<file path="src/rtl/uart_pkg.sv">
// Shared UART types and helpers: receiver state encoding, bit-period math, synchronizer depth.
// Purely declarative; no latency or backpressure of its own.
package uart_pkg;

  localparam int UART_SYNC_STAGES = 2;

  typedef enum logic [1:0] {
    IDLE,
    START,
    DATA,
    STOP
  } rx_state_t;

  function automatic int ticks_per_bit(input int clock_freq, input int baud_rate);
    return clock_freq / baud_rate;
  endfunction

endpackage

</file>
<file path="src/rtl/uart_rx_sync.sv">
// Serial line synchronizer with falling-edge detect; UART_SYNC_STAGES cycles of latency.
// No backpressure: free-running every cycle; resets to idle-high so reset never looks like an edge.
module uart_rx_sync
  import uart_pkg::*;
(
  input  logic clock,
  input  logic reset,
  input  logic signal,
  output logic sync_q,
  output logic fall
);

  logic [UART_SYNC_STAGES-1:0] chain_q, chain_d;
  logic                        prev_q, prev_d;

  always_comb begin
    chain_d = {chain_q[UART_SYNC_STAGES-2:0], signal};
    prev_d  = chain_q[UART_SYNC_STAGES-1];
  end

  always_ff @(posedge clock) begin
    if (reset) begin
      chain_q <= '1;
      prev_q  <= 1'b1;
    end else begin
      chain_q <= chain_d;
      prev_q  <= prev_d;
    end
  end

  assign sync_q = chain_q[UART_SYNC_STAGES-1];
  assign fall   = prev_q & ~sync_q;

endmodule

</file>
<file path="src/rtl/uart_rx.sv">
// UART receiver (start, WIDTH data LSB-first, stop); valid rises ~2+T/2+(WIDTH+1)*T cycles after the start edge.
// Held valid/ack output; a word finishing while valid is unconsumed is dropped with an overrun pulse. UART_RX_MAJORITY_VOTE_EN: 2-of-3 sampling.
module uart_rx
  import uart_pkg::*;
#(
  parameter int WIDTH      = 8,
  parameter int BAUD_RATE  = 9600,
  parameter int CLOCK_FREQ = 460800
) (
  input  logic             clock,
  input  logic             reset,
  input  logic             signal,
  output logic [WIDTH-1:0] data,
  output logic             valid,
  input  logic             ack,
  output logic             busy,
  output logic             framing_error,
  output logic             overrun
);

  localparam int TICKS_PER_BIT = ticks_per_bit(CLOCK_FREQ, BAUD_RATE);
  localparam int TICK_W        = $clog2(TICKS_PER_BIT);
  localparam int IDX_W         = (WIDTH > 1) ? $clog2(WIDTH) : 1;

  localparam logic [TICK_W-1:0] HALF_LOAD = TICK_W'(TICKS_PER_BIT / 2 - 1);
  localparam logic [TICK_W-1:0] FULL_LOAD = TICK_W'(TICKS_PER_BIT - 1);
  localparam logic [IDX_W-1:0]  LAST_IDX  = IDX_W'(WIDTH - 1);

  rx_state_t         state_q, state_d;
  logic [TICK_W-1:0] tick_q, tick_d;
  logic [IDX_W-1:0]  idx_q, idx_d;
  logic [WIDTH-1:0]  shift_q, shift_d;
  logic [WIDTH-1:0]  data_q, data_d;
  logic              valid_q, valid_d;
  logic              fe_q, fe_d;
  logic              ov_q, ov_d;
  logic              sync_q, fall, sample, tick_zero;

  uart_rx_sync u_sync (
    .clock  (clock),
    .reset  (reset),
    .signal (signal),
    .sync_q (sync_q),
    .fall   (fall)
  );

`ifdef UART_RX_MAJORITY_VOTE_EN
  // The two previous sync_q values plus the current one form the 3-sample voting window.
  logic [1:0] hist_q, hist_d;
  logic [2:0] window;

  always_comb begin
    hist_d = {hist_q[0], sync_q};
    window = {hist_q, sync_q};
    sample = (window[0] & window[1]) | (window[0] & window[2]) | (window[1] & window[2]);
  end

  always_ff @(posedge clock) begin
    if (reset) hist_q <= '1;
    else       hist_q <= hist_d;
  end
`else
  assign sample = sync_q;
`endif

  always_comb begin
    state_d   = state_q;
    tick_d    = tick_q;
    idx_d     = idx_q;
    shift_d   = shift_q;
    data_d    = data_q;
    valid_d   = valid_q;
    fe_d      = 1'b0;
    ov_d      = 1'b0;
    tick_zero = (tick_q == '0);

    if (valid_q && ack) valid_d = 1'b0;

    case (state_q)
      IDLE: begin
        if (fall) begin
          tick_d  = HALF_LOAD;
          state_d = START;
        end
      end
      START: begin
        if (!tick_zero) begin
          tick_d = tick_q - TICK_W'(1);
        end else if (!sample) begin
          tick_d  = FULL_LOAD;
          idx_d   = '0;
          state_d = DATA;
        end else begin
          state_d = IDLE;
        end
      end
      DATA: begin
        if (!tick_zero) begin
          tick_d = tick_q - TICK_W'(1);
        end else begin
          shift_d[idx_q] = sample;
          tick_d         = FULL_LOAD;
          if (idx_q == LAST_IDX) state_d = STOP;
          else                   idx_d   = idx_q + IDX_W'(1);
        end
      end
      STOP: begin
        if (!tick_zero) begin
          tick_d = tick_q - TICK_W'(1);
        end else begin
          state_d = IDLE;
          // A same-cycle ack frees the holding slot, so the new word lands without overrun.
          if (!sample) begin
            fe_d = 1'b1;
          end else if (!valid_q || ack) begin
            data_d  = shift_q;
            valid_d = 1'b1;
          end else begin
            ov_d = 1'b1;
          end
        end
      end
      default: state_d = IDLE;
    endcase
  end

  always_ff @(posedge clock) begin
    if (reset) begin
      state_q <= IDLE;
      tick_q  <= '0;
      idx_q   <= '0;
      shift_q <= '0;
      data_q  <= '0;
      valid_q <= 1'b0;
      fe_q    <= 1'b0;
      ov_q    <= 1'b0;
    end else begin
      state_q <= state_d;
      tick_q  <= tick_d;
      idx_q   <= idx_d;
      shift_q <= shift_d;
      data_q  <= data_d;
      valid_q <= valid_d;
      fe_q    <= fe_d;
      ov_q    <= ov_d;
    end
  end

  assign data          = data_q;
  assign valid         = valid_q;
  assign busy          = (state_q != IDLE);
  assign framing_error = fe_q;
  assign overrun       = ov_q;

endmodule

</file>
<file path="config.mk">
export PLATFORM = ihp-sg13g2
export DESIGN_NAME = uart_rx
export DESIGN_NICKNAME = d
export VERILOG_FILES = /design/src/rtl/uart_pkg.sv /design/src/rtl/uart_rx_sync.sv /design/src/rtl/uart_rx.sv
export SDC_FILE = /design/constraint.sdc
export NUM_CORES = 1
export LEC_CHECK = 0
export ABC_AREA = 1
export BUFFER_PORTS_ARGS = -buffer_cell sg13g2_buf_2
export CAP_MARGIN = 30
export CORE_UTILIZATION = 63
export CTS_CLUSTER_DIAMETER = 150
export CTS_CLUSTER_SIZE = 4
export DETAILED_ROUTE_END_ITERATION = 7
export PLACE_DENSITY_LB_ADDON = 0.25
export RECOVER_POWER = 100
export SLEW_MARGIN = 20
export SYNTH_ARGS = -nofsm -noshare
export SYNTH_HDL_FRONTEND = slang
export SYNTH_SLANG_ARGS = --single-unit
</file>
<file path="constraint.sdc">
create_clock -name clock -period 2.8 [get_ports clock]
set_input_delay 0.28 -clock clock [delete_from_list [all_inputs] [get_ports clock]]
set_output_delay 0.28 -clock clock [all_outputs]
set_load 0.01 [all_outputs]
</file>
==> metrics.md, run 1 <==
| Metric | Value |
|---|---|
| Switching Share | 0.281 |
| Largest net degree at the start of global routing | 9 |
| Core footprint | 4770 sq um |
| Top cells by area, synth | dfrbpq_1 51%, nand2_1 11%, a21oi_1 4.9% |
| Vias | 1,468 |
| RSZ-0062 raised after global routing | false |
| Gate power share | 0.249 |
| Port Buffers | 15 |
| Drt pass-1 iters | 4 |
| All-Layer GR Usage | 0.0665 |
| Vias/cell | 5.24 |
| Final core occ | 0.765 |
| Grt ovf | 0 |
| # IOs | 16 |
| Pins Over Slew Limit | 0 |
| Pins over their fanout limit | 0 |
| DIE AREA | 11,200 sq um |
| Max incr delay on CP | 0.27 ns |
| Hold slack final | 0.218 ns |
| Drt drc | 0 |
| Tap Cells | 0 |
| Critical Path Start | tick_q[0] |
| Worst-path clk slew | 0.04 ns |
| CP Launch Type | register |
| Clock Skews | 0.00535 ns |
| Syn Area/Cell | 14.6 sq um |
| Reg power frac | 0.575 |
| NumNets Final | 279 |
| Post-route clock period utilization | 0.542 |
| Num Clock Sinks | 33 |
| Maximum VDD drop | 3.99 mV |
| Most common cell after layout, fill and taps aside | nand2_1 |
| Critical path arrival | 1.62 ns |
| Status | finished clean |
| Die H | 106 microns |
| Int Power | 983 uW |
| Post-CTS setup buffers | 0 |
| Initial antenna violation count | 0 |
| Crit path to | data[5] |
| Crit-path leading delay family | simple AND/OR/NAND/NOR gates |
| Post-Syn Area | 3140 sq um |
| Largest fanout on the critical path | 8 |
| Placement row count | 18 |
| Hold Path Stages | 2 |
| Cell count after synthesis | 215 |
| Die X | 106 microns |
| Worst-Skew Late Latency | 0.22 ns |
| H-tree depth | 3 |
| Final setup fails | 0 |
| Post-cts resize count | 0 |
| Synth Warn # | 1 |
| Register area share after synthesis | 0.515 |
| Clk pwr share | 0.175 |
| CP Data Required Time | 2.90 ns |
| Critical Path Stages | 8 |
| FF-to-FF End | data[5] |
| Distinct cells, synth | 21 |
| Yosys top cell by area | dfrbpq_1 |
| Crit Path Category | register to register |
| Leakage | 82.3 nW |
| Ant diodes | 0 |
| Final RePlAce weighted congestion | 0.451 |
| Buf/Inv on CP | 0 |
| Critical-path cell list | nor2_1 -> nand3_1 -> nor2b_1 -> nand2_1 -> nor2_1 -> nand3_1 -> nor2b_1 -> nor2_2 |
| Cts hold-fix bufs | 0 |
| Fmax | 659 MHz |
| RR Startpoint | tick_q[0] |
| Layout area overhead | 16.1% |
| Final WL | 4760 microns |
| Setup TNS | 0 ns |
| Slowest cell on crit path | nand3_1 |
| Switching power | 384 uW |
| TritonCTS clock tree | built |
| Initial Utilization | 0.659 |
| Headroom to the max-slew limit | 0.851 |
| Power Density | 375 nW/um^2 |
| Deepest clock path buffer count | 2 |
| First-pass GRT wire length | 8140 microns |
| Layout cell share with drive strength beyond 1 | 0.0679 |
| Register bit total from synthesis | 33 |
| R2R depth | 8 |
| Tmin final | 1.52 ns |
| DRT iter0 DRCs | 71 |
| Routed WL per cell | 17.0 microns |
| Vias in the first global route | 1,471 |
| Hpwl dp | 3660 microns |
| Cts bufs inserted | 9 |
| Hold Path Class | primary input to register |
| Synth top area share | 0.515 |
| Post-DRT Antenna Nets | 0 |
| Critical Path End Type | register |
| Endpoints failing hold | 0 |
| Worst reg-to-reg setup slack | 1.28 ns |
| Maxcap violations | 0 |
| Most frequent cells in the layout | 48 x nand2_1, 33 x dfrbpq_1, 33 x tiehi |
| Worst slew pin tran | 0.373 ns |
| Clock Tree Root | buf_4 |
area by class of cell:
| type | instances | area, sq um |
|---|---|---|
| timing repair buffer | 22 | 163 |
| tie | 33 | 240 |
| fill | 233 | 1120 |
| multi-input combinational | 152 | 1330 |
| inverter | 24 | 131 |
| sequential | 33 | 1620 |
| clock inverter | 7 | 38.1 |
| clock buffer | 9 | 131 |
routing by layer:
metal   up-vias  wire [microns]  part of all wire  global-route usage
Metal1      820               -                 -                   -
Metal2      634            2520              0.53               0.161
Metal3       14            2170              0.46               0.111
Metal4        0              75             0.016                   0
Metal5        -               0                 0                   0
through the flow:
step	setup WS (ns)	cell area (sq um)	power, mW	instances
after detailed placement	1.47	3520	1.15	264
after global placement	1.50	3520	1.14	264
final	1.28	3650	1.37	280
after global routing	1.01	3650	1.45	280
after floorplan	1.58	3370	1.07	247
after CTS	1.45	3690	1.39	280
worst min-delay path by stage:
stage,start,to,slack [ns]
final,signal,u_sync.chain_q[0],0.22
after global routing,signal,u_sync.chain_q[0],0.20
after CTS,signal,u_sync.chain_q[0],0.21
after detailed placement,u_sync.chain_q[0],u_sync.chain_q[1],0.27
after global placement,u_sync.chain_q[0],u_sync.chain_q[1],0.25
after floorplan,u_sync.chain_q[0],u_sync.chain_q[1],0.25
power groups by stage:
stage                     registers (mW)  clock network [mW]  logic [mW]
after floorplan                    0.782                   0       0.284
after global placement             0.792                   0       0.347
after detailed placement           0.796                   0       0.353
after CTS                          0.789               0.244       0.355
after global routing               0.795               0.267       0.388
final                              0.787               0.239       0.341
cell families after synthesis:
| family | after synthesis | synth area share |
|---|---|---|
| simple gates | 129 | 0.359 |
| flops | 33 | 0.515 |
| buf+inv | 29 | 0.0531 |
| compound gates | 21 | 0.0618 |
| xor+xnor | 2 | 0.00924 |
| other cells | 1 | 0.00231 |
cell usage after synthesis, drive strengths merged:
library cell,instances
a21o,1
tiehi,1
nand2,48
and3,2
nand4,12
nor3,11
buf,5
o21ai,3
nor2b,17
inv,24
a21oi,17
dfrbpq,33
nand3,12
nand2b,5
nor2,21
nor4,1
xnor2,2
registers in the layout, summed over array words and instances (netlist names):
register	cells
data	8
shift_q	8
state_q	2
u_sync.prev_q	1
tick_q	6
u_sync.chain_q	2
overrun	1
idx_q	3
valid	1
framing_error	1
No activity file was read; power rests on OpenSTA's default activity.
==> inputs of run 2 (changes only) <==
Settings changed: CORE_UTILIZATION 63 to 53.
Clock period 2.8 ns to 1.2 ns, I/O delays scaled along.
==> metrics.md, run 2 (same netlist as run 1, synthesis figures left out) <==
| Metric | Value |
|---|---|
| Initial Utilization | 0.573 (-0.0857) |
| Reg power frac | 0.488 (-0.087) |
| Initial antenna violation count | 0 (unchanged) |
| Drt pass-1 iters | 4 (unchanged) |
| Vias | 1,590 (+8.3%) |
| Worst slew pin tran | 0.216 ns (-0.157 ns) |
| Critical path arrival | 1.29 ns (-0.33 ns) |
| Deepest clock path buffer count | 2 (unchanged) |
| # IOs | 16 (unchanged) |
| Buf/Inv on CP | 5 (+5) |
| Max incr delay on CP | 0.21 ns (-0.06 ns) |
| WL Metal4 | 163 microns (+120%) |
| Hpwl dp | 3690 microns (+0.82%) |
| Final setup fails | 0 (unchanged) |
| Power Density | 927 nW/um^2 (+150%) |
| Layout area overhead | 30.4% |
| Critical-path cell list | nor2_2 -> nand3_1 -> buf_2 -> buf_1 -> buf_1 -> buf_1 -> buf_1 -> nor3_2 -> nand2b_1 -> nand2_1 -> a21oi_1 |
| Placement row count | 19 (+1) |
| Crit-path leading delay family | buffers and inverters |
| TritonCTS clock tree | built |
| Clock Tree Root | buf_4 |
| RSZ-0062 raised after global routing | true |
| Leakage | 109 nW (+32%) |
| Cell mode on critical path | buf_1 |
| Worst-Skew Late Latency | 0.22 ns (about the same) |
| Switching Share | 0.307 (+0.0255) |
| Non-Filler Instances | 310 (+11%) |
| Maxcap violations | 0 (unchanged) |
| Tap Cells | 0 (unchanged) |
| CP Launch Type | register |
| Final WL | 5650 microns (+19%) |
| Port Buffers | 15 (unchanged) |
| Critical Path End Type | register |
| Crit Path Category | register to register |
| Hold slack final | 0.0563 ns (-0.161 ns) |
| Maximum VDD drop | 10.1 mV (+150%) |
| Layout cell share with drive strength beyond 1 | 0.210 (+0.142) |
| Largest fanout on the critical path | 5 (-3) |
| NumNets Final | 309 (+11%) |
| Largest net degree at the start of global routing | 9 (unchanged) |
| DRT iter0 DRCs | 91 (+28%) |
| Post-DRT Antenna Nets | 0 (unchanged) |
| Final core occ | 0.747 (-0.0177) |
| CP Data Required Time | 1.29 ns (-1.61 ns) |
| Status | finished clean |
| Gate power share | 0.364 (+0.115) |
| Pins Over Slew Limit | 0 (unchanged) |
| Vias/cell | 5.13 (-2.2%) |
| Switching power | 1.16 mW (+200%) |
| Vias in the first global route | 1,491 (+1.4%) |
| Int Power | 2.63 mW (+170%) |
| Worst-path clk slew | 0.04 ns (about the same) |
| Uppermost routed layer | Metal4 |
| Drt drc | 0 (unchanged) |
| Hold Path Class | primary input to register |
| Fmax | 833 MHz (+27%) |
| Tmin final | 1.20 ns (-0.318 ns) |
| Num Clock Sinks | 33 (unchanged) |
| Endpoints failing hold | 0 (unchanged) |
| Routed WL per cell | 18.2 microns (+7.1%) |
| Core footprint | 5480 sq um (+15%) |
| Wl on Metal2 | 3050 microns (+21%) |
| Clock Skews | 0.00583 ns (+0.000487 ns) |
| Cts bufs inserted | 9 (unchanged) |
| Die H | 112 microns (+6.0%) |
| Cts hold-fix bufs | 0 (unchanged) |
| Most frequent cells in the layout | 42 x buf_1, 40 x nand2_1, 33 x tiehi |
| Grt ovf | 0 (unchanged) |
| DIE AREA | 12,500 sq um (+12%) |
| Post-route clock period utilization | 1.00 (+0.458) |
| Metal3 wire len | 2430 microns (+12%) |
| Setup TNS | 0 ns (unchanged) |
| Most common cell after layout, fill and taps aside | buf_1 |
| All-Layer GR Usage | 0.0606 (-0.00594) |
| Placed insts | 272 (+3.0%) |
| Pins over their fanout limit | 0 (unchanged) |
| Ant diodes | 0 (unchanged) |
| Headroom to the max-slew limit | 0.914 (+0.0627) |
| H-tree depth | 3 (unchanged) |
| Clk pwr share | 0.149 (-0.026) |
| Die X | 112 microns (+6.0%) |
| First-pass GRT wire length | 8260 microns (+1.5%) |
| Slowest cell on crit path | dfrbpq_2 |
| Final RePlAce weighted congestion | 0.448 (-0.71%) |
-- run 2: worst paths after layout --
path | start | to | slack [ns] | cells after the start
setup / recovery | tick_q[0] | tick_q[4] | 0.0002 | 11
hold / removal | signal | u_sync.chain_q[0] | 0.06 | 2
setup reg to reg | tick_q[0] | tick_q[4] | 0.0002 | 11
hold reg to reg | u_sync.chain_q[0] | u_sync.chain_q[1] | 0.26 | 1
-- run 2: metrics by stage --
step | area, sq um | worst slack (ns) | power (mW)
2_1_floorplan | 3380 | -0.0120 | 2.49
4_1_cts | 3760 | 0.00882 | 3.32
3_5_place_dp | 3590 | 0.00926 | 2.75
6_report | 4100 | 0.000198 | 3.80
5_1_grt | 4100 | -0.0940 | 4.03
3_3_place_gp | 3590 | 0.0587 | 2.73
-- run 2: layer usage --
metal   GRT usage  up-vias
Metal1          -      880
Metal2      0.145      677
Metal3      0.102       33
Metal4          0        0
Metal5          0        -
-- run 2: layout make-up --
| cell class | count | area (sq um) |
|---|---|---|
| sequential | 33 | 1620 |
| timing repair buffer | 52 | 435 |
| fill | 254 | 1390 |
| multi-input combinational | 152 | 1500 |
| tie | 33 | 240 |
| clock inverter | 7 | 38.1 |
| inverter | 24 | 136 |
| clock buffer | 9 | 131 |
-- run 2: repair_timing --
action	CTS	global route
setup buffers	0	23
gates resized for setup	1	41
pin swaps	0	19
endpoints found under the setup margin	1	27
-- run 2: power groups by stage --
stage | Clock (mW) | Combinational [mW] | Sequential, mW
final | 0.564 | 1.38 | 1.85
after global routing | 0.633 | 1.53 | 1.87
after CTS | 0.577 | 0.905 | 1.83
after detailed placement | 0 | 0.901 | 1.85
after global placement | 0 | 0.882 | 1.85
after floorplan | 0 | 0.663 | 1.83
==> inputs of run 3 (changes only) <==
Settings changed: CORE_UTILIZATION 53 to 45, PLACE_DENSITY set to 0.65, PLACE_DENSITY_LB_ADDON 0.25 to not set.
==> metrics.md, run 3 (same netlist as run 1, synthesis figures left out) <==
| Metric | Value |
|---|---|
| Crit path to | tick_q[1] |
| NumNets Final | 298 (-3.6%) |
| Largest fanout on the critical path | 6 (+1) |
| Final RePlAce weighted congestion | 0.445 (-0.71%) |
| Ant diodes | 0 (unchanged) |
| Fmax | 879 MHz (+5.4%) |
| Placement row count | 21 (+2) |
| Hpwl dp | 3780 microns (+2.4%) |
| Num Clock Sinks | 33 (unchanged) |
| Pins over their fanout limit | 0 (unchanged) |
| All-Layer GR Usage | 0.0530 (-0.00761) |
| Most common cell after layout, fill and taps aside | nand2_1 |
| Post-DP Area | 3630 sq um (+1.2%) |
| Post-route clock period utilization | 0.948 (-0.0515) |
| Vias/cell | 4.92 (-4.0%) |
| First-pass GRT wire length | 8140 microns (-1.5%) |
| DRT iter0 DRCs | 80 (-12%) |
| Cts hold-fix bufs | 0 (unchanged) |
| Maximum VDD drop | 6.12 mV (-39%) |
| Port Buffers | 15 (unchanged) |
| Power Density | 874 nW/um^2 (-5.7%) |
| Layout cell share with drive strength beyond 1 | 0.140 (-0.0692) |
| Hold Path Class | primary input to register |
| Worst-Skew Late Latency | 0.22 ns (about the same) |
| DIE AREA | 14,100 sq um (+12%) |
| CP Data Required Time | 1.30 ns (about the same) |
| Drt drc | 0 (unchanged) |
| Die X | 119 microns (+5.9%) |
| RR Startpoint | tick_q[0] |
| Core footprint | 6590 sq um (+20%) |
| Maxcap violations | 0 (unchanged) |
| Setup TNS | 0 ns (unchanged) |
| Initial Utilization | 0.476 (-0.0965) |
| Cts bufs inserted | 9 (unchanged) |
| Crit Path Category | register to register |
| Critical Path End Type | register |
| # IOs | 16 (unchanged) |
| Largest net degree at the start of global routing | 9 (unchanged) |
| Worst-path clk slew | 0.04 ns (about the same) |
| Tmin final | 1.14 ns (-0.0618 ns) |
| Initial antenna violation count | 0 (unchanged) |
| Layout area overhead | 23.5% |
| Critical Path Start | tick_q[0] |
| Vias in the first global route | 1,522 (+2.1%) |
| R2R depth | 9 (-2) |
| Deepest clock path buffer count | 2 (unchanged) |
| Grt ovf | 0 (unchanged) |
| CP Launch Type | register |
| H-tree depth | 3 (unchanged) |
| FF-to-FF End | tick_q[1] |
| Endpoints failing hold | 0 (unchanged) |
| Final WL | 4950 microns (-12%) |
| Die H | 119 microns (+5.9%) |
| Final setup fails | 0 (unchanged) |
| Pins Over Slew Limit | 0 (unchanged) |
| Final instance area | 3880 sq um (-5.3%) |
| Headroom to the max-slew limit | 0.927 (+0.0127) |
| Leakage | 181 nW (+66%) |
| Clock Skews | 0.00593 ns (+0.0000989 ns) |
| Clock Tree Root | buf_4 |
| Tap Cells | 0 (unchanged) |
| Post-DRT Antenna Nets | 0 (unchanged) |
| RSZ-0062 raised after global routing | true |
| Drt pass-1 iters | 4 (unchanged) |
| Routed WL per cell | 16.6 microns (-9.0%) |
| Critical path arrival | 1.24 ns (-0.05 ns) |
| Worst reg-to-reg setup slack | 0.06 ns (+0.06 ns) |
| TritonCTS clock tree | built |
| Vias | 1,472 (-7.4%) |
| Most frequent cells in the layout | 46 x nand2_1, 33 x tiehi, 32 x dfrbpq_1, 32 x buf_1, 31 x inv_1 |
| Status | finished clean |
| Worst slew pin tran | 0.184 ns (-0.0318 ns) |
==> run 3: what timing repair did <==
action | in CTS | in global routing
setup buffers | 1 | 5
resized for setup | 0 | 13
setup endpoints to repair | 2 | 23
pin swaps | 1 | 9
==> run 3: stage by stage <==
step	worst slack (ns)	util	power [mW]	hold slack [ns]	std cells
after floorplan	-0.0120	-	2.49	0.179	247
after global placement	0.0336	0.551	2.76	0.262	277
after detailed placement	0.00288	0.551	2.78	0.260	277
after CTS	0.00609	0.577	3.35	0.0656	294
after global routing	-0.0542	0.588	3.61	0.0493	299
final	0.0620	0.588	3.39	0.0689	299
==> run 3: layout make-up <==
type                       count  area (sq um)
multi-input combinational    152          1390
clock buffer                   9           131
timing repair buffer          41           334
fill                         391          2710
clock inverter                 7          38.1
tie                           33           240
sequential                    33          1620
inverter                      24           131
==> run 3: worst min path at each step <==
stage,from,endpoint,slack (ns),cells after the start
6_report,signal,u_sync.chain_q[0],0.07,2
5_1_grt,signal,u_sync.chain_q[0],0.05,2
4_1_cts,signal,u_sync.chain_q[0],0.07,2
3_5_place_dp,u_sync.chain_q[0],u_sync.chain_q[1],0.26,1
3_3_place_gp,u_sync.chain_q[0],u_sync.chain_q[1],0.26,1
2_1_floorplan,reset,shift_q[0],0.18,1
==> run 3: layer usage <==
metal   global-route usage  part of all wire  wire length [microns]  vias up
Metal1                   -                 -                      -      853
Metal2               0.124              0.50                   2490      607
Metal3              0.0916              0.48                   2390       12
Metal4                   0             0.014                     70        0
Metal5                   0                 0                      0        -
==> run 3: report_power, final <==
group / internal, mW / switching, mW
sequential: 1.72 / 0.0991
clock: 0.292 / 0.267
combinational: 0.419 / 0.593
total: 2.43 / 0.959
==> run 3: critical path: stages, from the launching register on <==
cell and delay, ns:
dfrbpq_2 0.20, nor2_2 0.07, nand3_1 0.11, buf_1 0.11, nor3_2 0.11, nand2_1 0.12
nand2_2 0.09, inv_1 0.08, a21oi_1 0.08, nor2_1 0.04
